**src/rtl/adder_sequencer_pkg.sv**
```systemverilog
// rtl/adder_sequencer_pkg.sv - shared types and register map for the adder sequencer
package adder_seq_pkg;

    typedef enum logic [2:0] {
        IDLE,
        WR_A,
        WR_B,
        RD_SUM,
        RD_OVF,
        RESP
    } state_e;

    localparam int OFF_OPA   = 0;
    localparam int OFF_OPB   = 4;
    localparam int OFF_SUM   = 8;
    localparam int OFF_OVF   = 12;
    localparam int RESP_OKAY = 0;

endpackage

```
**src/rtl/adder_sequencer_if.sv**
```systemverilog
// rtl/adder_sequencer_if.sv - AXI4-Lite bus between the adder sequencer and the adder slave
interface adder_sequencer_if #(
    parameter int DATA_WIDTH = 32,
    parameter int ADDR_WIDTH = 8,
    parameter int RESP_WIDTH = 3
);
    logic [ADDR_WIDTH-1:0]   m1_axi_awaddr;
    logic                    m1_axi_awvalid;
    logic                    m1_axi_awready;
    logic [DATA_WIDTH-1:0]   m1_axi_wdata;
    logic [DATA_WIDTH/8-1:0] m1_axi_wstrb;
    logic                    m1_axi_wvalid;
    logic                    m1_axi_wready;
    logic [RESP_WIDTH-1:0]   m1_axi_bresp;
    logic                    m1_axi_bvalid;
    logic                    m1_axi_bready;
    logic [ADDR_WIDTH-1:0]   m1_axi_araddr;
    logic                    m1_axi_arvalid;
    logic                    m1_axi_arready;
    logic [DATA_WIDTH-1:0]   m1_axi_rdata;
    logic [RESP_WIDTH-1:0]   m1_axi_rresp;
    logic                    m1_axi_rvalid;
    logic                    m1_axi_rready;

    modport master (
        output m1_axi_awaddr, m1_axi_awvalid, m1_axi_wdata, m1_axi_wstrb, m1_axi_wvalid,
               m1_axi_bready, m1_axi_araddr, m1_axi_arvalid, m1_axi_rready,
        input  m1_axi_awready, m1_axi_wready, m1_axi_bresp, m1_axi_bvalid,
               m1_axi_arready, m1_axi_rdata, m1_axi_rresp, m1_axi_rvalid
    );

    modport slave (
        input  m1_axi_awaddr, m1_axi_awvalid, m1_axi_wdata, m1_axi_wstrb, m1_axi_wvalid,
               m1_axi_bready, m1_axi_araddr, m1_axi_arvalid, m1_axi_rready,
        output m1_axi_awready, m1_axi_wready, m1_axi_bresp, m1_axi_bvalid,
               m1_axi_arready, m1_axi_rdata, m1_axi_rresp, m1_axi_rvalid
    );
endinterface

```
**src/rtl/adder_sequencer_rr_arbiter_2.sv**
```systemverilog
// rtl/adder_sequencer_rr_arbiter_2.sv - two-way round-robin arbiter, pointer advances only on accept
module rr_arbiter_2 (
    input  logic       clk,
    input  logic       resetn,
    input  logic [1:0] req,
    input  logic       accept,
    output logic [1:0] grant
);
    logic last_grant_q, last_grant_d;

    always_comb begin
        grant = req;
        if (req == 2'b11) begin
            grant = last_grant_q ? 2'b01 : 2'b10;
        end
        last_grant_d = last_grant_q;
        if (accept && (grant != 2'b00)) begin
            last_grant_d = grant[1];
        end
    end

    // Reset to requester 1 so requester 0 wins the first contention.
    always_ff @(posedge clk) begin
        if (!resetn) begin
            last_grant_q <= 1'b1;
        end else begin
            last_grant_q <= last_grant_d;
        end
    end
endmodule

```
**src/rtl/adder_sequencer.sv**
```systemverilog
// rtl/adder_sequencer.sv - AXI4-Lite master running write A, write B, read sum, read overflow per request
module adder_sequencer
    import adder_seq_pkg::*;
#(
    parameter int DATA_WIDTH     = 32,
    parameter int ADDR_WIDTH     = 8,
    parameter int RESP_WIDTH     = 3,
    parameter int BASE_ADDR      = 0,
    parameter int TIMEOUT_CYCLES = 255
) (
    input  logic                    m1_axi_aclk,
    input  logic                    m1_axi_aresetn,
    input  logic [1:0]              req_valid,
    output logic [1:0]              req_ready,
    input  logic [2*DATA_WIDTH-1:0] req_a,
    input  logic [2*DATA_WIDTH-1:0] req_b,
    output logic [1:0]              rsp_valid,
    output logic [DATA_WIDTH-1:0]   rsp_sum,
    output logic                    rsp_ovf,
    output logic                    rsp_err,
    adder_sequencer_if.master       m1_axi
);
    localparam int CNT_W = (TIMEOUT_CYCLES > 1) ? $clog2(TIMEOUT_CYCLES) : 1;

    state_e                state_q, state_d;
    logic                  owner_q, owner_d;
    logic [DATA_WIDTH-1:0] opb_q, opb_d, sum_q, sum_d;
    logic                  aw_done_q, aw_done_d, w_done_q, w_done_d, b_done_q, b_done_d;
    logic [CNT_W-1:0]      cnt_q, cnt_d;
    logic                  awvalid_q, awvalid_d, wvalid_q, wvalid_d, bready_q, bready_d;
    logic                  arvalid_q, arvalid_d, rready_q, rready_d;
    logic [ADDR_WIDTH-1:0] awaddr_q, awaddr_d, araddr_q, araddr_d;
    logic [DATA_WIDTH-1:0] wdata_q, wdata_d;
    logic [1:0]            req_ready_q, req_ready_d, rsp_valid_q, rsp_valid_d;
    logic [DATA_WIDTH-1:0] rsp_sum_q, rsp_sum_d;
    logic                  rsp_ovf_q, rsp_ovf_d, rsp_err_q, rsp_err_d;

    logic       aw_hs, w_hs, b_hs, ar_hs, r_hs, b_bad, r_bad, tmo, accept;
    logic       abort, finish;
    logic [1:0] grant;

    assign aw_hs  = awvalid_q && m1_axi.m1_axi_awready;
    assign w_hs   = wvalid_q && m1_axi.m1_axi_wready;
    assign b_hs   = bready_q && m1_axi.m1_axi_bvalid;
    assign ar_hs  = arvalid_q && m1_axi.m1_axi_arready;
    assign r_hs   = rready_q && m1_axi.m1_axi_rvalid;
    assign b_bad  = m1_axi.m1_axi_bresp != RESP_WIDTH'(RESP_OKAY);
    assign r_bad  = m1_axi.m1_axi_rresp != RESP_WIDTH'(RESP_OKAY);
    assign tmo    = cnt_q == CNT_W'(TIMEOUT_CYCLES - 1);
    assign accept = (state_q == IDLE) && (req_valid != 2'b00);

    rr_arbiter_2 u_arb (
        .clk    (m1_axi_aclk),
        .resetn (m1_axi_aresetn),
        .req    (req_valid),
        .accept (accept),
        .grant  (grant)
    );

    always_comb begin
        state_d     = state_q;
        owner_d     = owner_q;
        opb_d       = opb_q;
        sum_d       = sum_q;
        aw_done_d   = aw_done_q;
        w_done_d    = w_done_q;
        b_done_d    = b_done_q;
        cnt_d       = cnt_q;
        awvalid_d   = awvalid_q;
        wvalid_d    = wvalid_q;
        bready_d    = bready_q;
        arvalid_d   = arvalid_q;
        rready_d    = rready_q;
        awaddr_d    = awaddr_q;
        araddr_d    = araddr_q;
        wdata_d     = wdata_q;
        req_ready_d = 2'b00;
        rsp_valid_d = 2'b00;
        rsp_sum_d   = rsp_sum_q;
        rsp_ovf_d   = rsp_ovf_q;
        rsp_err_d   = rsp_err_q;
        abort       = 1'b0;
        finish      = 1'b0;

        case (state_q)
            IDLE: begin
                if (accept) begin
                    req_ready_d = grant;
                    owner_d     = grant[1];
                    wdata_d     = grant[1] ? req_a[DATA_WIDTH +: DATA_WIDTH] : req_a[DATA_WIDTH-1:0];
                    opb_d       = grant[1] ? req_b[DATA_WIDTH +: DATA_WIDTH] : req_b[DATA_WIDTH-1:0];
                    sum_d       = '0;
                    awaddr_d    = ADDR_WIDTH'(BASE_ADDR + OFF_OPA);
                    awvalid_d   = 1'b1;
                    wvalid_d    = 1'b1;
                    bready_d    = 1'b1;
                    aw_done_d   = 1'b0;
                    w_done_d    = 1'b0;
                    b_done_d    = 1'b0;
                    cnt_d       = '0;
                    state_d     = WR_A;
                end
            end
            WR_A, WR_B: begin
                // Address, data and response are tracked independently; any order completes.
                aw_done_d = aw_done_q | aw_hs;
                w_done_d  = w_done_q | w_hs;
                b_done_d  = b_done_q | b_hs;
                awvalid_d = awvalid_q & ~aw_hs;
                wvalid_d  = wvalid_q & ~w_hs;
                bready_d  = bready_q & ~b_hs;
                cnt_d     = cnt_q + CNT_W'(1);
                if (b_hs && b_bad) begin
                    abort = 1'b1;
                end else if (aw_done_d && w_done_d && b_done_d) begin
                    cnt_d     = '0;
                    aw_done_d = 1'b0;
                    w_done_d  = 1'b0;
                    b_done_d  = 1'b0;
                    if (state_q == WR_A) begin
                        awaddr_d  = ADDR_WIDTH'(BASE_ADDR + OFF_OPB);
                        wdata_d   = opb_q;
                        awvalid_d = 1'b1;
                        wvalid_d  = 1'b1;
                        bready_d  = 1'b1;
                        state_d   = WR_B;
                    end else begin
                        araddr_d  = ADDR_WIDTH'(BASE_ADDR + OFF_SUM);
                        arvalid_d = 1'b1;
                        rready_d  = 1'b1;
                        state_d   = RD_SUM;
                    end
                end else if (tmo) begin
                    abort = 1'b1;
                end
            end
            RD_SUM, RD_OVF: begin
                arvalid_d = arvalid_q & ~ar_hs;
                cnt_d     = cnt_q + CNT_W'(1);
                if (r_hs && r_bad) begin
                    abort = 1'b1;
                end else if (r_hs) begin
                    cnt_d = '0;
                    if (state_q == RD_SUM) begin
                        sum_d     = m1_axi.m1_axi_rdata;
                        araddr_d  = ADDR_WIDTH'(BASE_ADDR + OFF_OVF);
                        arvalid_d = 1'b1;
                        rready_d  = 1'b1;
                        state_d   = RD_OVF;
                    end else begin
                        arvalid_d = 1'b0;
                        rready_d  = 1'b0;
                        rsp_ovf_d = m1_axi.m1_axi_rdata[0];
                        rsp_err_d = 1'b0;
                        finish    = 1'b1;
                    end
                end else if (tmo) begin
                    abort = 1'b1;
                end
            end
            RESP: begin
                state_d = IDLE;
            end
            default: begin
                state_d = IDLE;
            end
        endcase

        if (abort) begin
            awvalid_d = 1'b0;
            wvalid_d  = 1'b0;
            bready_d  = 1'b0;
            arvalid_d = 1'b0;
            rready_d  = 1'b0;
            rsp_ovf_d = 1'b0;
            rsp_err_d = 1'b1;
            finish    = 1'b1;
        end
        // The response pulse is registered on RESP entry so it is high exactly while in RESP.
        if (finish) begin
            state_d     = RESP;
            rsp_valid_d = owner_q ? 2'b10 : 2'b01;
            rsp_sum_d   = sum_q;
        end
    end

    always_ff @(posedge m1_axi_aclk) begin
        if (!m1_axi_aresetn) begin
            state_q     <= IDLE;
            owner_q     <= 1'b0;
            opb_q       <= '0;
            sum_q       <= '0;
            aw_done_q   <= 1'b0;
            w_done_q    <= 1'b0;
            b_done_q    <= 1'b0;
            cnt_q       <= '0;
            awvalid_q   <= 1'b0;
            wvalid_q    <= 1'b0;
            bready_q    <= 1'b0;
            arvalid_q   <= 1'b0;
            rready_q    <= 1'b0;
            awaddr_q    <= '0;
            araddr_q    <= '0;
            wdata_q     <= '0;
            req_ready_q <= 2'b00;
            rsp_valid_q <= 2'b00;
            rsp_sum_q   <= '0;
            rsp_ovf_q   <= 1'b0;
            rsp_err_q   <= 1'b0;
        end else begin
            state_q     <= state_d;
            owner_q     <= owner_d;
            opb_q       <= opb_d;
            sum_q       <= sum_d;
            aw_done_q   <= aw_done_d;
            w_done_q    <= w_done_d;
            b_done_q    <= b_done_d;
            cnt_q       <= cnt_d;
            awvalid_q   <= awvalid_d;
            wvalid_q    <= wvalid_d;
            bready_q    <= bready_d;
            arvalid_q   <= arvalid_d;
            rready_q    <= rready_d;
            awaddr_q    <= awaddr_d;
            araddr_q    <= araddr_d;
            wdata_q     <= wdata_d;
            req_ready_q <= req_ready_d;
            rsp_valid_q <= rsp_valid_d;
            rsp_sum_q   <= rsp_sum_d;
            rsp_ovf_q   <= rsp_ovf_d;
            rsp_err_q   <= rsp_err_d;
        end
    end

    assign req_ready = req_ready_q;
    assign rsp_valid = rsp_valid_q;
    assign rsp_sum   = rsp_sum_q;
    assign rsp_ovf   = rsp_ovf_q;
    assign rsp_err   = rsp_err_q;

    assign m1_axi.m1_axi_awaddr  = awaddr_q;
    assign m1_axi.m1_axi_awvalid = awvalid_q;
    assign m1_axi.m1_axi_wdata   = wdata_q;
    assign m1_axi.m1_axi_wstrb   = '1;
    assign m1_axi.m1_axi_wvalid  = wvalid_q;
    assign m1_axi.m1_axi_bready  = bready_q;
    assign m1_axi.m1_axi_araddr  = araddr_q;
    assign m1_axi.m1_axi_arvalid = arvalid_q;
    assign m1_axi.m1_axi_rready  = rready_q;
endmodule

```
**src/flat_wrapper.sv**
```systemverilog
// flat-port wrapper written by rule: the top's interface ports become plain ports
module adder_sequencer_flat import adder_seq_pkg::*;
#(
    parameter int DATA_WIDTH     = 32,
    parameter int ADDR_WIDTH     = 8,
    parameter int RESP_WIDTH     = 3,
    parameter int BASE_ADDR      = 0,
    parameter int TIMEOUT_CYCLES = 255
)
  (m1_axi_aclk, m1_axi_aresetn, req_valid, req_ready, req_a, req_b, rsp_valid, rsp_sum, rsp_ovf, rsp_err, m1_axi_m1_axi_awaddr, m1_axi_m1_axi_awvalid, m1_axi_m1_axi_wdata, m1_axi_m1_axi_wstrb, m1_axi_m1_axi_wvalid, m1_axi_m1_axi_bready, m1_axi_m1_axi_araddr, m1_axi_m1_axi_arvalid, m1_axi_m1_axi_rready, m1_axi_m1_axi_awready, m1_axi_m1_axi_wready, m1_axi_m1_axi_bresp, m1_axi_m1_axi_bvalid, m1_axi_m1_axi_arready, m1_axi_m1_axi_rdata, m1_axi_m1_axi_rresp, m1_axi_m1_axi_rvalid);
  adder_sequencer_if #(.DATA_WIDTH(DATA_WIDTH), .ADDR_WIDTH(ADDR_WIDTH), .RESP_WIDTH(RESP_WIDTH)) m1_axi_i ();
  input  logic m1_axi_aclk;
  input  logic m1_axi_aresetn;
  input  logic [1:0] req_valid;
  output logic [1:0] req_ready;
  input  logic [2*DATA_WIDTH-1:0] req_a;
  input  logic [2*DATA_WIDTH-1:0] req_b;
  output logic [1:0] rsp_valid;
  output logic [DATA_WIDTH-1:0] rsp_sum;
  output logic rsp_ovf;
  output logic rsp_err;
  output wire logic [$bits(m1_axi_i.m1_axi_awaddr)-1:0] m1_axi_m1_axi_awaddr;
  output wire logic [$bits(m1_axi_i.m1_axi_awvalid)-1:0] m1_axi_m1_axi_awvalid;
  output wire logic [$bits(m1_axi_i.m1_axi_wdata)-1:0] m1_axi_m1_axi_wdata;
  output wire logic [$bits(m1_axi_i.m1_axi_wstrb)-1:0] m1_axi_m1_axi_wstrb;
  output wire logic [$bits(m1_axi_i.m1_axi_wvalid)-1:0] m1_axi_m1_axi_wvalid;
  output wire logic [$bits(m1_axi_i.m1_axi_bready)-1:0] m1_axi_m1_axi_bready;
  output wire logic [$bits(m1_axi_i.m1_axi_araddr)-1:0] m1_axi_m1_axi_araddr;
  output wire logic [$bits(m1_axi_i.m1_axi_arvalid)-1:0] m1_axi_m1_axi_arvalid;
  output wire logic [$bits(m1_axi_i.m1_axi_rready)-1:0] m1_axi_m1_axi_rready;
  input wire logic [$bits(m1_axi_i.m1_axi_awready)-1:0] m1_axi_m1_axi_awready;
  input wire logic [$bits(m1_axi_i.m1_axi_wready)-1:0] m1_axi_m1_axi_wready;
  input wire logic [$bits(m1_axi_i.m1_axi_bresp)-1:0] m1_axi_m1_axi_bresp;
  input wire logic [$bits(m1_axi_i.m1_axi_bvalid)-1:0] m1_axi_m1_axi_bvalid;
  input wire logic [$bits(m1_axi_i.m1_axi_arready)-1:0] m1_axi_m1_axi_arready;
  input wire logic [$bits(m1_axi_i.m1_axi_rdata)-1:0] m1_axi_m1_axi_rdata;
  input wire logic [$bits(m1_axi_i.m1_axi_rresp)-1:0] m1_axi_m1_axi_rresp;
  input wire logic [$bits(m1_axi_i.m1_axi_rvalid)-1:0] m1_axi_m1_axi_rvalid;
  assign m1_axi_m1_axi_awaddr = m1_axi_i.m1_axi_awaddr;
  assign m1_axi_m1_axi_awvalid = m1_axi_i.m1_axi_awvalid;
  assign m1_axi_m1_axi_wdata = m1_axi_i.m1_axi_wdata;
  assign m1_axi_m1_axi_wstrb = m1_axi_i.m1_axi_wstrb;
  assign m1_axi_m1_axi_wvalid = m1_axi_i.m1_axi_wvalid;
  assign m1_axi_m1_axi_bready = m1_axi_i.m1_axi_bready;
  assign m1_axi_m1_axi_araddr = m1_axi_i.m1_axi_araddr;
  assign m1_axi_m1_axi_arvalid = m1_axi_i.m1_axi_arvalid;
  assign m1_axi_m1_axi_rready = m1_axi_i.m1_axi_rready;
  assign m1_axi_i.m1_axi_awready = m1_axi_m1_axi_awready;
  assign m1_axi_i.m1_axi_wready = m1_axi_m1_axi_wready;
  assign m1_axi_i.m1_axi_bresp = m1_axi_m1_axi_bresp;
  assign m1_axi_i.m1_axi_bvalid = m1_axi_m1_axi_bvalid;
  assign m1_axi_i.m1_axi_arready = m1_axi_m1_axi_arready;
  assign m1_axi_i.m1_axi_rdata = m1_axi_m1_axi_rdata;
  assign m1_axi_i.m1_axi_rresp = m1_axi_m1_axi_rresp;
  assign m1_axi_i.m1_axi_rvalid = m1_axi_m1_axi_rvalid;
  adder_sequencer #(.DATA_WIDTH(DATA_WIDTH), .ADDR_WIDTH(ADDR_WIDTH), .RESP_WIDTH(RESP_WIDTH), .BASE_ADDR(BASE_ADDR), .TIMEOUT_CYCLES(TIMEOUT_CYCLES)) u_core (.m1_axi_aclk(m1_axi_aclk), .m1_axi_aresetn(m1_axi_aresetn), .req_valid(req_valid), .req_ready(req_ready), .req_a(req_a), .req_b(req_b), .rsp_valid(rsp_valid), .rsp_sum(rsp_sum), .rsp_ovf(rsp_ovf), .rsp_err(rsp_err), .m1_axi(m1_axi_i));
endmodule
```
**config.mk**
```make
export PLATFORM = asap7
export DESIGN_NAME = adder_sequencer_flat
export DESIGN_NICKNAME = d
export VERILOG_FILES = /design/src/rtl/adder_sequencer_pkg.sv /design/src/rtl/adder_sequencer_if.sv /design/src/rtl/adder_sequencer_rr_arbiter_2.sv /design/src/rtl/adder_sequencer.sv /design/src/flat_wrapper.sv
export SDC_FILE = /design/constraint.sdc
export NUM_CORES = 1
export LEC_CHECK = 0
export BUFFER_PORTS_ARGS = -buffer_cell BUFx2_ASAP7_75t_R
export CAP_MARGIN = 20
export CORE_MARGIN = 2
export CORE_UTILIZATION = 45
export CORNER = BC
export CTS_CLUSTER_SIZE = 14
export DETAILED_ROUTE_END_ITERATION = 7
export PLACE_DENSITY_LB_ADDON = 0.08
export SLEW_MARGIN = 5
export SYNTH_ARGS = -nofsm -noshare
export SYNTH_HDL_FRONTEND = slang
export SYNTH_SLANG_ARGS = --single-unit
```
**constraint.sdc**
```tcl
# times in ps, capacitances in fF
create_clock -name m1_axi_aclk -period 540 [get_ports m1_axi_aclk]
set_input_delay 27 -clock m1_axi_aclk [delete_from_list [all_inputs] [get_ports m1_axi_aclk]]
set_output_delay 27 -clock m1_axi_aclk [all_outputs]
set_load 1 [all_outputs]
```
**asap7_excerpts/config.mk**
```make
# Excerpt of asap7/config.mk
# A value set with ?= is a default, which the design's own settings replace.
export DONT_USE_CELLS          = *x1p*_ASAP7* *xp*_ASAP7*
export DONT_USE_CELLS          += SDF* ICG*
export IO_PLACER_H             ?= M4
export IO_PLACER_V             ?= M5
export MIN_ROUTING_LAYER       ?= M2
export MIN_CLK_ROUTING_LAYER   ?= M4
export MAX_ROUTING_LAYER       ?= M7
```
**asap7_excerpts/tech.lef**
```lef
# Excerpt of asap7/lef/asap7_tech_1x_201209.lef
LAYER M1
  TYPE ROUTING ;
  DIRECTION VERTICAL ;
  PITCH 0.036 ;
  WIDTH 0.018 ;
END M1
LAYER M2
  TYPE ROUTING ;
  DIRECTION HORIZONTAL ;
  WIDTH 0.018 ;
  PITCH 0.045 0.036 ;
END M2
LAYER M3
  TYPE ROUTING ;
  DIRECTION VERTICAL ;
  PITCH 0.036 ;
  WIDTH 0.018 ;
END M3
LAYER M4
  TYPE ROUTING ;
  DIRECTION HORIZONTAL ;
  PITCH 0.048 ;
  WIDTH 0.024 ;
END M4
LAYER M5
  TYPE ROUTING ;
  DIRECTION VERTICAL ;
  PITCH 0.048 ;
  WIDTH 0.024 ;
END M5
LAYER M6
  TYPE ROUTING ;
  DIRECTION HORIZONTAL ;
  PITCH 0.064 ;
  WIDTH 0.032 ;
END M6
LAYER M7
  TYPE ROUTING ;
  DIRECTION VERTICAL ;
  PITCH 0.064 ;
  WIDTH 0.032 ;
  TYPE ROUTING ;
  DIRECTION VERTICAL ;
END M7
# Excerpt of asap7/lef/asap7sc7p5t_28_R_1x_220121a.lef
SITE asap7sc7p5t
  CLASS CORE ;
  SIZE 0.054 BY 0.270 ;
END asap7sc7p5t
```
**asap7_excerpts/setRC.tcl**
```tcl
# Excerpt of asap7/setRC.tcl
# Resistance in kohm and capacitance in fF, per um of wire. Final timing uses extracted values instead.
set_layer_rc -layer M2 -resistance 4.62311E-02 -capacitance 1.84542E-01
set_layer_rc -layer M3 -resistance 3.63251E-02 -capacitance 1.53955E-01
set_layer_rc -layer M4 -resistance 2.03083E-02 -capacitance 1.89434E-01
set_layer_rc -layer M5 -resistance 1.93005E-02 -capacitance 1.71593E-01
set_layer_rc -layer M6 -resistance 1.18619E-02 -capacitance 1.76146E-01
set_layer_rc -layer M7 -resistance 1.25311E-02 -capacitance 1.47030E-01
set_wire_rc -signal -resistance 3.23151E-02 -capacitance 1.73323E-01
set_wire_rc -clock -resistance 5.13971E-02 -capacitance 1.44549E-01
```
**asap7_excerpts/cells.lib**
```liberty
/* Parts of the Liberty data used for synthesis and timing (excerpt, values as in the source).
   Cells: for some kinds of gate, the type with the most total area after synthesis of run 1. It
   also covers part of the worst setup path after layout of run 1. Delay tables are given for some
   arcs of that path, cut to the rows and columns near its slews and loads. Of an arc's conditions,
   only those that set its delay on the path are kept. All files have the units and conditions of
   the first. Everything else is left out. */
/* asap7/lib/NLDM/asap7sc7p5t_AO_RVT_FF_nldm_211120.lib.gz */
library (asap7sc7p5t_AO_RVT_FF_nldm_211120) {
  delay_model : table_lookup;
  capacitive_load_unit (1,ff);
  leakage_power_unit : "1pW";
  time_unit : "1ps";
  voltage_unit : "1V";
  nom_temperature : 0;
  nom_voltage : 0.77;
  operating_conditions (PVT_0P77V_0C) {
    process : 1;
    temperature : 0;
    voltage : 0.77;
  }
  lu_table_template (delay_template_7x7_x1) {
    variable_1 : input_net_transition;
    variable_2 : total_output_net_capacitance;
  }
  cell (AO32x1_ASAP7_75t_R) {
    area : 0.11664;
    pin (Y) {
      direction : output;
      function : "(A1 * A2 * A3) + (B1 * B2)";
      timing () {
        related_pin : "A2";
        timing_sense : positive_unate;
        timing_type : combinational;
        when : "(A1 * A3 * B1 * !B2)";
        cell_fall (delay_template_7x7_x1) {
          index_1 ("10, 20, 40");
          index_2 ("0.72, 1.44, 2.88");
          values ( \
            "21.3967, 23.839, 27.9285", \
            "23.6934, 26.1286, 30.1894", \
            "27.67, 30.1385, 34.2871" \
          );
        }
      }
    }
    pin (A1) {
      direction : input;
      capacitance : 0.555933;
    }
    pin (A2) {
      direction : input;
      capacitance : 0.469737;
    }
    pin (A3) {
      direction : input;
      capacitance : 0.517448;
    }
    pin (B1) {
      direction : input;
      capacitance : 0.485909;
    }
    pin (B2) {
      direction : input;
      capacitance : 0.443089;
    }
  }
}
/* asap7/lib/NLDM/asap7sc7p5t_INVBUF_RVT_FF_nldm_220122.lib.gz */
library (asap7sc7p5t_INVBUF_RVT_FF_nldm_211120) {
  lu_table_template (delay_template_7x7_x1) {
    variable_1 : input_net_transition;
    variable_2 : total_output_net_capacitance;
  }
  cell (BUFx3_ASAP7_75t_R) {
    area : 0.08748;
    pin (Y) {
      direction : output;
      function : "A";
      timing () {
        related_pin : "A";
        timing_sense : positive_unate;
        timing_type : combinational;
        cell_fall (delay_template_7x7_x1) {
          index_1 ("40, 80, 160");
          index_2 ("23.04, 46.08, 92.16");
          values ( \
            "40.0614, 57.9568, 93.6266", \
            "47.0131, 64.9496, 100.498", \
            "56.6964, 74.5096, 110.114" \
          );
        }
      }
    }
    pin (A) {
      direction : input;
      capacitance : 0.693513;
    }
  }
}
/* asap7/lib/NLDM/asap7sc7p5t_OA_RVT_FF_nldm_211120.lib.gz */
library (asap7sc7p5t_OA_RVT_FF_nldm_211120) {
  lu_table_template (delay_template_7x7_x1) {
    variable_1 : input_net_transition;
    variable_2 : total_output_net_capacitance;
  }
  cell (OA211x2_ASAP7_75t_R) {
    area : 0.11664;
    leakage_power () {
      value : 109.87;
    }
    pin (Y) {
      direction : output;
      function : "(A1 * B * C) + (A2 * B * C)";
    }
    pin (A1) {
      direction : input;
      capacitance : 0.541166;
    }
    pin (A2) {
      direction : input;
      capacitance : 0.570419;
    }
    pin (B) {
      direction : input;
      capacitance : 0.437017;
    }
    pin (C) {
      direction : input;
      capacitance : 0.447261;
    }
  }
  cell (OAI22x1_ASAP7_75t_R) {
    area : 0.1458;
    pin (Y) {
      direction : output;
      function : "(!A1 * !A2) + (!B1 * !B2)";
      timing () {
        related_pin : "B1";
        timing_sense : negative_unate;
        timing_type : combinational;
        when : "(A1 * A2 * !B2)";
        cell_rise (delay_template_7x7_x1) {
          index_1 ("40, 80, 160, 320");
          index_2 ("0.72, 1.44");
          values ( \
            "15.2941, 17.7938", \
            "19.7736, 22.8673", \
            "26.6238, 30.4431", \
            "37.1931, 42.0847" \
          );
        }
      }
    }
    pin (A1) {
      direction : input;
      capacitance : 1.19764;
    }
    pin (A2) {
      direction : input;
      capacitance : 1.33519;
    }
    pin (B1) {
      direction : input;
      capacitance : 1.10439;
    }
    pin (B2) {
      direction : input;
      capacitance : 1.24926;
    }
  }
}
/* asap7/lib/NLDM/asap7sc7p5t_SIMPLE_RVT_FF_nldm_211120.lib.gz */
library (asap7sc7p5t_SIMPLE_RVT_FF_nldm_250407) {
  lu_table_template (delay_template_7x7) {
    variable_1 : input_net_transition;
    variable_2 : total_output_net_capacitance;
  }
  cell (NAND2x1_ASAP7_75t_R) {
    area : 0.08748;
    cell_leakage_power : 73.0228;
    leakage_power () {
      value : 73.0228;
    }
    pin (Y) {
      direction : output;
      function : "(!A) + (!B)";
    }
    pin (A) {
      direction : input;
      capacitance : 1.07898;
    }
    pin (B) {
      direction : input;
      capacitance : 1.08055;
    }
  }
  cell (OR4x1_ASAP7_75t_R) {
    area : 0.10206;
    pin (Y) {
      direction : output;
      function : "(A) + (B) + (C) + (D)";
      timing () {
        related_pin : "C";
        timing_sense : positive_unate;
        timing_type : combinational;
        cell_fall (delay_template_7x7) {
          index_1 ("10, 20");
          index_2 ("5.76, 11.52, 23.04");
          values ( \
            "41.4054, 55.5268, 82.4623", \
            "43.1719, 57.2928, 84.2386" \
          );
        }
      }
    }
    pin (A) {
      direction : input;
      capacitance : 0.65693;
    }
    pin (B) {
      direction : input;
      capacitance : 0.613645;
    }
    pin (C) {
      direction : input;
      capacitance : 0.612334;
    }
    pin (D) {
      direction : input;
      capacitance : 0.630443;
    }
  }
}
/* asap7/lib/NLDM/asap7sc7p5t_SEQ_RVT_FF_nldm_220123.lib */
library (asap7sc7p5t_SEQ_RVT_FF_nldm_220123) {
  lu_table_template (delay_template_7x7) {
    variable_1 : input_net_transition;
    variable_2 : total_output_net_capacitance;
  }
  cell (DFFHQNx1_ASAP7_75t_R) {
    area : 0.2916;
    leakage_power () {
      value : 150.698;
    }
    pin (QN) {
      direction : output;
      function : "IQN";
      timing () {
        related_pin : "CLK";
        timing_sense : non_unate;
        timing_type : rising_edge;
        cell_fall (delay_template_7x7) {
          index_1 ("5, 10, 20");
          index_2 ("2.88, 5.76, 11.52, 23.04");
          values ( \
            "41.5655, 50.4255, 65.2031, 92.4605", \
            "43.095, 51.954, 66.7169, 93.9906", \
            "45.8049, 54.6668, 69.46, 96.7046" \
          );
        }
      }
    }
    pin (CLK) {
      direction : input;
      capacitance : 0.52201;
    }
    pin (D) {
      direction : input;
      capacitance : 0.62135;
    }
    ff (IQN,IQNN) {
      clocked_on : "CLK";
      next_state : "!D";
    }
  }
}
```
# == Cells and area after synthesis of run 1, for the excerpt's cell types ==
# synth_cell_usage
cell,count,area_um2
DFFHQNx1,158,46.073
NAND2x1,114,9.973
OA211x2,73,8.515
OAI22x1,32,4.666
BUFx3,13,1.137
OR4x1,4,0.408
AO32x1,3,0.350
types not in the excerpt (31),533,44.994
total,930,116.115

# == Worst setup path after layout of run 1, arc by arc ==
# With extracted wires. A load is pins plus wire; the timer also models wire resistance, so a delay can differ from the table's value at that load.
# layout_path_start
path_kind,flip-flop to flip-flop
launch_clk_at_ps,62.2
# layout_arcs
cell,arc,edges,wire_delay_in_ps,input_slew_ps,fanout,output_load_fF,arc_delay_ps,out_arrival_ps
DFFHQNx1,CLK->QN,rise->fall,0.0,14.5,8,9.10,61.4,123.6
NAND2x2,A->Y,fall->rise,0.6,56.6,6,6.25,29.2,153.4
NOR2x2,B->Y,rise->fall,0.4,34.1,6,5.28,17.8,171.6
OR2x6,A->Y,fall->fall,0.3,33.0,35,28.02,33.3,205.2
AO32x1,A2->Y,fall->fall,0.6,34.4,2,1.44,28.9,234.6
OR4x1,C->Y,fall->fall,0.2,12.3,8,10.24,51.6,286.4
BUFx3,A->Y,fall->fall,1.5,60.4,26,33.31,39.0,327.0
OAI22x1,B1->Y,fall->rise,22.3,93.4,1,0.82,21.3,370.6
# layout_path_end
arrival_ps,370.7
t_required_ps,587.2
setup_slack_ps,216.6

==> out/results.ini, run 1 <==
[pwr]
vdd_drop_max_v=0.00436
p_per_area_mw_per_mm2=14000
p_leak_nw=89.9

[setup_path]
slowest_delay_ps=61
path_cells=NAND2x2 -> NOR2x2 -> OR2x6 -> AO32x1 -> OR4x1 -> BUFx3 -> OAI22x1
crit_family=simple AND/OR/NAND/NOR gates
crit_path_max_fanout=35
crit_path_start=u_core.state_q[1]$_SDFFE_PP0P_
reg2regPathDepth=7
critPathBufInv=1
r2r_setup_slack_ps=217
cp.depth=7
arrival_ps=371
r2r-end=u_core.rsp_sum[18]$_SDFFE_PN0P_
worstSetupStartpointType=register
path_class=register to register
slowest_stage=DFFHQNx1
end_kind=register
timing.rr.start=u_core.state_q[1]$_SDFFE_PP0P_
critPathCapture=u_core.rsp_sum[18]$_SDFFE_PN0P_
cp.required_ps=587

[routing]
drt-total-wl_um=2890
via_count=8962
ant_nets=0
drc=0
wl_per_cell_um=2.12
drt_iter0_markers=294
vias_per_cell=6.57
dr.pass1.iters=4

[placement]
gp_congestion=0.567
io_buffers=252
pre_cts_ws_ps=234
dpl-instance-area_um2=132
dp.cells=1232
hpwl_um=2080

[synthesis]
synth-xor-area-share_pct=0.552
synth-compound-area-share_pct=25.9
ys_types=38
ys.warnings.count=1
syn_area_um2=116
synth_area_leader_cell=DFFHQNx1
synth_cells=930
synth_top_area_share_pct=39.7
yosysSeqAreaShare_pct=39.7
async_flop_share_pct=0
syn_area_per_cell_um2=0.125
ys.flop_type=DFFHQNx1
synth_adder_area_share_pct=0
synth_comb_area_leader=compound AO/OA/AOI/OAI gates
yosys.area_share.simple_pct=23.9
synth-seq-cells=158
ys_top_cells_by_area=DFFHQNx1, NAND2x1, OA211x2

[job]
max-cap-violations=0

[min_path]
hold_depth=4
hold_path.class=input port to register

[floorplan]
fp.dieH_um=20.1
ios=270
initial_utilization_pct=46.4
die-width_um=20.1
core_area_um2=250
dieArea_um2=403
rows=58

[sta]
rsz0062_at_grt=no
setup_viol=0
fin_crit_ps=323
post-route-period-util_pct=59.9
hold_viol=0
drv_slew=0
max_freq_ghz=3.09
whs_ps=1.92
fin_ws_ps=217
fin_setup_tns_ps=0
worstMarginPinSlew_ps=253
finClkSkew_ps=4.65
slew_headroom_pct=20.8

[clock_tree]
cts_sinks=158
clk_latency_ps=64
htreeDepth=4
clockBufferDepth=2
cts_root_buf=BUFx4
cts_made_buffers=17
cts_tree=built
clkTransAtPathRegs_ps=15
cts_setup_buffers=0

[final_layout]
fin_nets=1410
final_cell_mix=BUFx2, DFFHQNx1, NAND2x1
synthToLayoutAreaGrowth_pct=25.2
diodes=0
design_area_um2=145
final_common_cell=BUFx2
fill_cells=1415
final_layout_size_suffix_gt1_share_pct=51.5
finalNonFillerCells=1364

[global_routing]
grt_max_degree=81
grt_usage_pct=8.26
grt_pass1_vias=8270
overflow=0
grt_first_pass_wirelength_um=4350

[status]
status=completed

-- registers in the layout, indices dropped and copies added, names as in the netlist, 2 cells and up --
name	cells
u_core.state_q	3
u_core.m1_axi.m1_axi_wdata	32
u_core.opb_q	32
u_core.rsp_sum	32
u_core.m1_axi.m1_axi_araddr	2
u_core.sum_q	32
u_core.rsp_valid	2
u_core.cnt_q	8
u_core.req_ready	2
-- logic make-up after synthesis --
kind of cell,Yosys count
xor gates and xnor gates,4
other,2
DFF,158
and+or+nand+nor,311
AOI/OAI and AO/OA,274
buffers and inverters,181
-- area by class of cell --
| cell class | instances | area (um^2) | area share (%) |
|---|---|---|---|
| multi-input cells | 589 | 58.5 | 40.3 |
| flip-flops and latches | 158 | 46.1 | 31.7 |
| repair buffers | 356 | 26.0 | 17.9 |
| inverters | 96 | 4.20 | 2.89 |
| well taps | 116 | 3.38 | 2.33 |
| clock buffers | 17 | 3.37 | 2.32 |
| clock inverters | 15 | 3.08 | 2.12 |
| tie cells | 17 | 0.744 | 0.511 |
-- cells in the mapped netlist (5+ instances only) --
| cell | number |
|---|---|
| DFFHQNx1 | 158 |
| NAND2x1 | 114 |
| INVx1 | 96 |
| AND2x2 | 85 |
| OA21x2 | 79 |
| AO21x1 | 73 |
| OA211x2 | 73 |
| BUFx2 | 63 |
| AND3x1 | 43 |
| NOR2x1 | 42 |
| OAI22x1 | 32 |
| BUFx3 | 13 |
| OR3x1 | 9 |
| OAI21x1 | 5 |
| OR2x2 | 5 |
-- layer usage --
layer | GRT usage [%] | wire [um] | vias up
M4 | 4.41 | 335 | 149
M6 | 0 | 0 | 0
M7 | 0 | 0 | -
M3 | 13.6 | 1150 | 529
M1 | - | - | 3680
M2 | 19.0 | 1190 | 4604
M5 | 4.11 | 211 | 0
-- stage by stage --
stage                     power [W]  utilization [%]
after floorplan             0.00147                -
after global placement      0.00159             52.6
after detailed placement    0.00159             52.6
after CTS                   0.00203             57.9
after global routing        0.00210             58.1
final                       0.00203             58.1
-- power by group --
part,switching (W),total (W),internal [W]
Combinational,0.000452,0.000919,0.000466
Sequential,0.0000769,0.000687,0.000610
Clock,0.000220,0.000424,0.000203
-- worst min-delay path by stage --
stage,from,slack [ps],endpoint
after floorplan,req_valid[0],26,u_core.req_ready[0]$_SDFF_PN0_
after global placement,u_core.rsp_sum[6]$_SDFFE_PN0P_,36,u_core.rsp_sum[6]$_SDFFE_PN0P_
after detailed placement,u_core.rsp_sum[9]$_SDFFE_PN0P_,35,u_core.rsp_sum[9]$_SDFFE_PN0P_
after CTS,m1_axi_m1_axi_rdata[17],0.01,u_core.sum_q[17]$_SDFFE_PN0P_
after global routing,m1_axi_m1_axi_rdata[31],0.1,u_core.sum_q[31]$_SDFFE_PN0P_
final,m1_axi_m1_axi_rdata[18],2,u_core.sum_q[18]$_SDFFE_PN0P_
-- timing repair --
item                       in CTS  in global routing
hold buffers                   95                  5
setup endpoints to repair       0                  0
hold endpoints to repair       68                  5
resized for setup               0                  0
-- worst register-to-register path: stages (launching register included) --
cell	delay (ps)
DFFHQNx1	61
NAND2x2	30
NOR2x2	18
OR2x6	34
AO32x1	29
OR4x1	52
BUFx3	41
OAI22x1	44
(Power assumes the default switching activity.)
==> run 2: changes to the inputs <==
==> constraint.sdc (replaced) <==
# times in ps, capacitances in fF
create_clock -name m1_axi_aclk -period 290 [get_ports m1_axi_aclk]
set_input_delay 14.5 -clock m1_axi_aclk [delete_from_list [all_inputs] [get_ports m1_axi_aclk]]
set_output_delay 14.5 -clock m1_axi_aclk [all_outputs]
set_load 1 [all_outputs]
==> out/results.ini, run 2 (same netlist as run 1, synthesis figures left out) <==
[clock_tree]
cts_tree=built
clk_latency_ps=64  ; about the same
htreeDepth=4  ; unchanged
clkTransAtPathRegs_ps=13  ; about the same
cts_setup_buffers=0  ; unchanged
cts_made_buffers=17  ; unchanged
cts_sinks=158  ; unchanged
cts_root_buf=BUFx4
clockBufferDepth=2  ; unchanged

[final_layout]
fill_cells=1393  ; -1.6%
finalNonFillerCells=1509  ; +11%
fin_nets=1555  ; +10%
post-route-util_pct=62.6  ; +4.5 points
diodes=0  ; unchanged
final_cell_mix=BUFx2, DFFHQNx1, NAND2x1
final_layout_size_suffix_gt1_share_pct=56.6  ; +5.0 points
synthToLayoutAreaGrowth_pct=35.0
final_common_cell=BUFx2

[pwr]
switching_share_pct=36.6  ; -0.35 points
p_clk_share_pct=20.8  ; about the same
total_power_w=0.00381  ; +88%
switching_power_w=0.00139  ; +86%
vdd_drop_max_v=0.0100  ; +130%
internal_power_w=0.00242  ; +89%
p_leak_nw=98.2  ; +9.2%
combinationalPowerShare_pct=45.6  ; +0.3 points
p_seq_share_pct=33.6  ; -0.3 points
p_per_area_mw_per_mm2=24300  ; +74%

[min_path]
hold_end=u_core.m1_axi.m1_axi_wdata[4]$_SDFFE_PN0P_
hold_path.class=input port to register
hold_depth=4  ; unchanged
min_from=req_a[4]

[sta]
hold_viol=0  ; unchanged
max_freq_ghz=3.71  ; +20%
drv_slew=0  ; unchanged
setup_viol=0  ; unchanged
worstMarginPinSlew_ps=137  ; -117 ps
post-route-period-util_pct=92.9  ; +33 points
fin_crit_ps=269  ; -54.0 ps
rsz0062_at_grt=no
slew_headroom_pct=57.3  ; +36 points
fin_setup_tns_ps=0  ; unchanged
finClkSkew_ps=5.42  ; +0.773 ps
whs_ps=2.72  ; +0.796 ps

[routing]
dr.pass1.iters=4  ; unchanged
drt-total-wl_um=3010  ; +4.4%
drt_iter0_markers=208  ; -29%
via_count=9642  ; +7.6%
ant_nets=0  ; unchanged
vias_per_cell=6.39  ; -2.8%
wl_per_cell_um=2.00  ; -5.6%
drc=0  ; unchanged

[setup_path]
crit_path_max_fanout=25  ; -29%
r2r-end=u_core.rsp_sum[17]$_SDFFE_PN0P_
arrival_ps=318  ; -53 ps
reg2regPathDepth=7  ; unchanged
end_kind=register
slowest_stage=DFFHQNx1
path_cells=XOR2x2 -> AND2x2 -> AND2x2 -> AO21x1 -> OR4x1 -> BUFx3 -> OAI22x1
timing.rr.start=u_core.state_q[1]$_SDFFE_PP0P_
slowest_delay_ps=63  ; +2 ps
r2r_setup_slack_ps=21  ; -196 ps
cpMostUsedCell=AND2x2
worstSetupStartpointType=register
path_class=register to register
cp.required_ps=339  ; -249 ps

[floorplan]
initial_utilization_pct=46.4  ; unchanged
rows=58  ; unchanged
fp.dieH_um=20.1  ; unchanged
dieArea_um2=403  ; unchanged
core_area_um2=250  ; unchanged
ios=270  ; unchanged
die-width_um=20.1  ; unchanged

[status]
status=completed

[global_routing]
grt_max_degree=65  ; -20%
use_m4_pct=4.19  ; -0.22 points
groute.layer.m2.usage_pct=20.0  ; +1.0 points
grt_use_m3_pct=15.1  ; +1.5 points
grt_usage_pct=8.78  ; +0.51 points
grt_first_pass_wirelength_um=4630  ; +6.6%
grt_pass1_vias=8968  ; +8.4%
overflow=0  ; unchanged
busiest_layer=M2

[job]
max-cap-violations=0  ; unchanged

[placement]
io_buffers=252  ; unchanged
hpwl_um=2150  ; +3.5%
gp_congestion=0.567  ; about the same
dp.cells=1249  ; +1.4%

[run 2: cell count changes in the layout (fill, tap and decap cells not counted), moves of 3 or more]
cell       before  now
INVx3           1    4
BUFx2         352  481
BUFx3           4   14
BUFx6f          0    7
CKINVDCx8       3    0
INVx5           4    1
[run 2: final cells by class]
cell class | instances | area [um^2] | share of cell area [%]
Clock buffer | 19 | 3.88 | 2.47
Clock inverter | 13 | 2.67 | 1.70
Inverter | 96 | 4.20 | 2.68
Sequential cell | 158 | 46.1 | 29.4
Tie cell | 17 | 0.744 | 0.475
Timing Repair Buffer | 501 | 37.2 | 23.8
Multi-Input combinational cell | 589 | 58.5 | 37.3
Tap cell | 116 | 3.38 | 2.16
[run 2: power by group through the flow]
stage | logic, W | clock network (W) | registers (W)
finish | 0.00174 | 0.000795 | 0.00128
CTS | 0.00174 | 0.000802 | 0.00128
floorplan | 0.00146 | 0 | 0.00129
global placement | 0.00165 | 0 | 0.00131
global route | 0.00183 | 0.000828 | 0.00129
detailed placement | 0.00165 | 0 | 0.00131
[run 2: worst max path at each step]
stage / startpoint / to / slack [ps] / cells after the start
2_1_floorplan: u_core.state_q[2]$_SDFFE_PN0P_ / u_core.cnt_q[7]$_SDFFE_PN0P_ / 71 / 7
3_3_place_gp: u_core.state_q[1]$_SDFFE_PP0P_ / u_core.rsp_sum[18]$_SDFFE_PN0P_ / 33 / 7
3_5_place_dp: u_core.state_q[1]$_SDFFE_PP0P_ / u_core.rsp_sum[17]$_SDFFE_PN0P_ / 30 / 7
4_1_cts: u_core.state_q[1]$_SDFFE_PP0P_ / u_core.rsp_sum[16]$_SDFFE_PN0P_ / 24 / 7
5_1_grt: u_core.state_q[1]$_SDFFE_PP0P_ / u_core.rsp_sum[10]$_SDFFE_PN0P_ / 13 / 7
6_report: u_core.state_q[1]$_SDFFE_PP0P_ / u_core.rsp_sum[17]$_SDFFE_PN0P_ / 21 / 7
[run 2: worst max-delay path, delay by kind of cell, from the launching register on]
kind                   cells  cell delay, ps
AO/OA/AOI/OAI              2              35
flip-flops                 1              63
buffers and inverters      1              37
AND/OR/NAND/NOR            3              77
XOR/XNOR                   1              33
[run 2: through the flow]
| stage | setup WS [ps] | instance area (um^2) |
|---|---|---|
| 2_1_floorplan | 70.6 | 117 |
| 4_1_cts | 24.2 | 156 |
| 6_report | 20.5 | 157 |
| 3_3_place_gp | 32.6 | 134 |
| 3_5_place_dp | 29.8 | 134 |
| 5_1_grt | 13.3 | 157 |
[run 2: per-layer routing]
metal | part of all wire (%) | wire length (um)
M2 | 41 | 1240
M3 | 41 | 1240
M4 | 11 | 327
M5 | 6.7 | 202
M6 | 0 | 0
M7 | 0 | 0
[run 2: timing repair]
action	CTS	global route
hold buffers	224	4
gates resized for setup	0	0
hold endpoints to repair	100	4
==> run 3: changes to the inputs <==
--- a/config.mk
+++ b/config.mk
@@ -8,7 +8,7 @@
 export BUFFER_PORTS_ARGS = -buffer_cell BUFx2_ASAP7_75t_R
 export CAP_MARGIN = 20
 export CORE_MARGIN = 2
-export CORE_UTILIZATION = 45
+export CORE_UTILIZATION = 48
 export CORNER = BC
 export CTS_CLUSTER_SIZE = 14
 export DETAILED_ROUTE_END_ITERATION = 7
==> out/results.ini, run 3 (same netlist as run 1, synthesis figures left out) <==
[floorplan]
fp.dieH_um=19.6  ; -2.5%
core_area_um2=239  ; -4.7%
initial_utilization_pct=48.7  ; +2.3 points
ios=270  ; unchanged
dieArea_um2=382  ; -5.0%
die-width_um=19.6  ; -2.5%
rows=57  ; -1.7%

[setup_path]
path_cells=NAND2x2 -> NOR2x2 -> OR2x6 -> AO32x1 -> OR4x1 -> BUFx6f -> OAI22x1
arrival_ps=319  ; about the same
cp.required_ps=338  ; about the same
crit_path_max_fanout=35  ; +40%
end_kind=register
slowest_stage=DFFHQNx1
worstSetupStartpointType=register
r2r_setup_slack_ps=20  ; about the same
slowest_delay_ps=60  ; -3 ps
path_class=register to register

[global_routing]
grt_usage_pct=9.01  ; +0.23 points
grt_pass1_vias=8995  ; +0.30%
overflow=0  ; unchanged
grt_first_pass_wirelength_um=4570  ; -1.4%
grt_max_degree=113  ; +74%

[routing]
ant_nets=0  ; unchanged
drt_iter0_markers=217  ; +4.3%
dr.pass1.iters=4  ; unchanged
drt-total-wl_um=2930  ; -2.6%
vias_per_cell=6.40  ; +0.19%
via_count=9660  ; +0.19%
drc=0  ; unchanged
wl_per_cell_um=1.94  ; -2.6%

[clock_tree]
cts_root_buf=BUFx4
cts_sinks=158  ; unchanged
cts_setup_buffers=0  ; unchanged
cts_tree=built
cts_made_buffers=17  ; unchanged
clkTransAtPathRegs_ps=15  ; about the same
cts-resized-gates=0  ; unchanged
cts_hold_buf=231  ; +3.1%
htreeDepth=4  ; unchanged
clockBufferDepth=2  ; unchanged
clk_latency_ps=64  ; about the same

[status]
status=completed

[final_layout]
design_area_um2=157  ; +0.20%
final_layout_size_suffix_gt1_share_pct=56.6  ; +0.062 points
synthToLayoutAreaGrowth_pct=35.2
fin_nets=1557  ; +0.13%
diodes=0  ; unchanged
final_cell_mix=BUFx2, DFFHQNx1, NAND2x1
final_common_cell=BUFx2

[job]
max-cap-violations=0  ; unchanged

[placement]
hpwl_um=2090  ; -3.1%
io_buffers=252  ; unchanged
gp_congestion=0.559  ; -1.4%
dpl-instance-area_um2=133  ; -0.22%

[sta]
drv_slew=0  ; unchanged
worstMarginPinSlew_ps=273  ; +136 ps
fin_setup_tns_ps=0  ; unchanged
rsz0062_at_grt=no
slew_headroom_pct=14.7  ; -43 points
fin_crit_ps=270  ; +0.824 ps
setup_viol=0  ; unchanged
post-route-period-util_pct=93.2  ; +0.28 points
whs_ps=2.56  ; -0.161 ps
finClkSkew_ps=5.18  ; -0.240 ps
hold_viol=0  ; unchanged
max_freq_ghz=3.70  ; -0.30%

[pwr]
p_leak_nw=98.7  ; +0.48%
total_power_w=0.00385  ; +1.1%
vdd_drop_max_v=0.0107  ; +6.1%
p_per_area_mw_per_mm2=24500  ; +0.88%

[min_path]
hold_path.class=input port to register

[run 3: cell count changes in the layout (fill, tap and decap cells not counted), moves of 2 or more]
cell	delta
INVx8	+3
CKINVDCx5p33	-4
BUFx6f	+2
INVx3	-4
INVx5	+3
BUFx3	-6
BUFx2	+5
[run 3: power by group]
group	total (W)	internal [W]	switching (W)
Sequential	0.00128	0.00114	0.000144
Combinational	0.00174	0.000876	0.000860
Clock	0.000837	0.000423	0.000414
[run 3: routing by layer]
metal | vias up | wire length (um) | track usage, %
M2 | 4983 | 1150 | 19.8
M1 | 3974 | - | -
M6 | 0 | 0 | 0
M5 | 0 | 213 | 4.34
M3 | 535 | 1260 | 16.2
M7 | - | 0 | 0
M4 | 168 | 309 | 4.14
[run 3: final timing paths]
check	from	to	cells past startpoint
max reg2reg	u_core.state_q[1]$_SDFFE_PP0P_	u_core.rsp_sum[19]$_SDFFE_PN0P_	7
max	u_core.state_q[1]$_SDFFE_PP0P_	u_core.rsp_sum[19]$_SDFFE_PN0P_	7
min	req_valid[0]	u_core.u_arb.last_grant_q$_SDFFE_PN1P_	5
min reg2reg	u_core.owner_q$_SDFFE_PN0P_	u_core.rsp_valid[1]$_SDFF_PN0_	1
[run 3: final cells by class]
type | count | area, um^2
multi-input cells | 589 | 58.5
tie cells | 17 | 0.744
clock buffers | 18 | 3.81
fillers | 1320 | 81.5
well taps | 114 | 3.32
repair buffers | 503 | 37.4
clock inverters | 14 | 2.92
flip-flops and latches | 158 | 46.1
inverters | 96 | 4.20
[run 3: critical path, delay by kind of cell, from the launching register on]
| family | cells | cell delay [ps] |
|---|---|---|
| AOI/OAI and AO/OA | 2 | 45 |
| buffers and inverters | 1 | 22 |
| DFF | 1 | 60 |
| and+or+nand+nor | 4 | 112 |
[run 3: metrics by stage]
stage / setup slack (ps) / instances / util [%]
6_report: 19.7 / 1509 / 65.8
5_1_grt: 12.6 / 1509 / 65.8
4_1_cts: 22.3 / 1506 / 65.7
3_5_place_dp: 27.2 / 1243 / 55.9
3_3_place_gp: 29.7 / 1243 / 55.9
2_1_floorplan: 70.6 / 945 / -
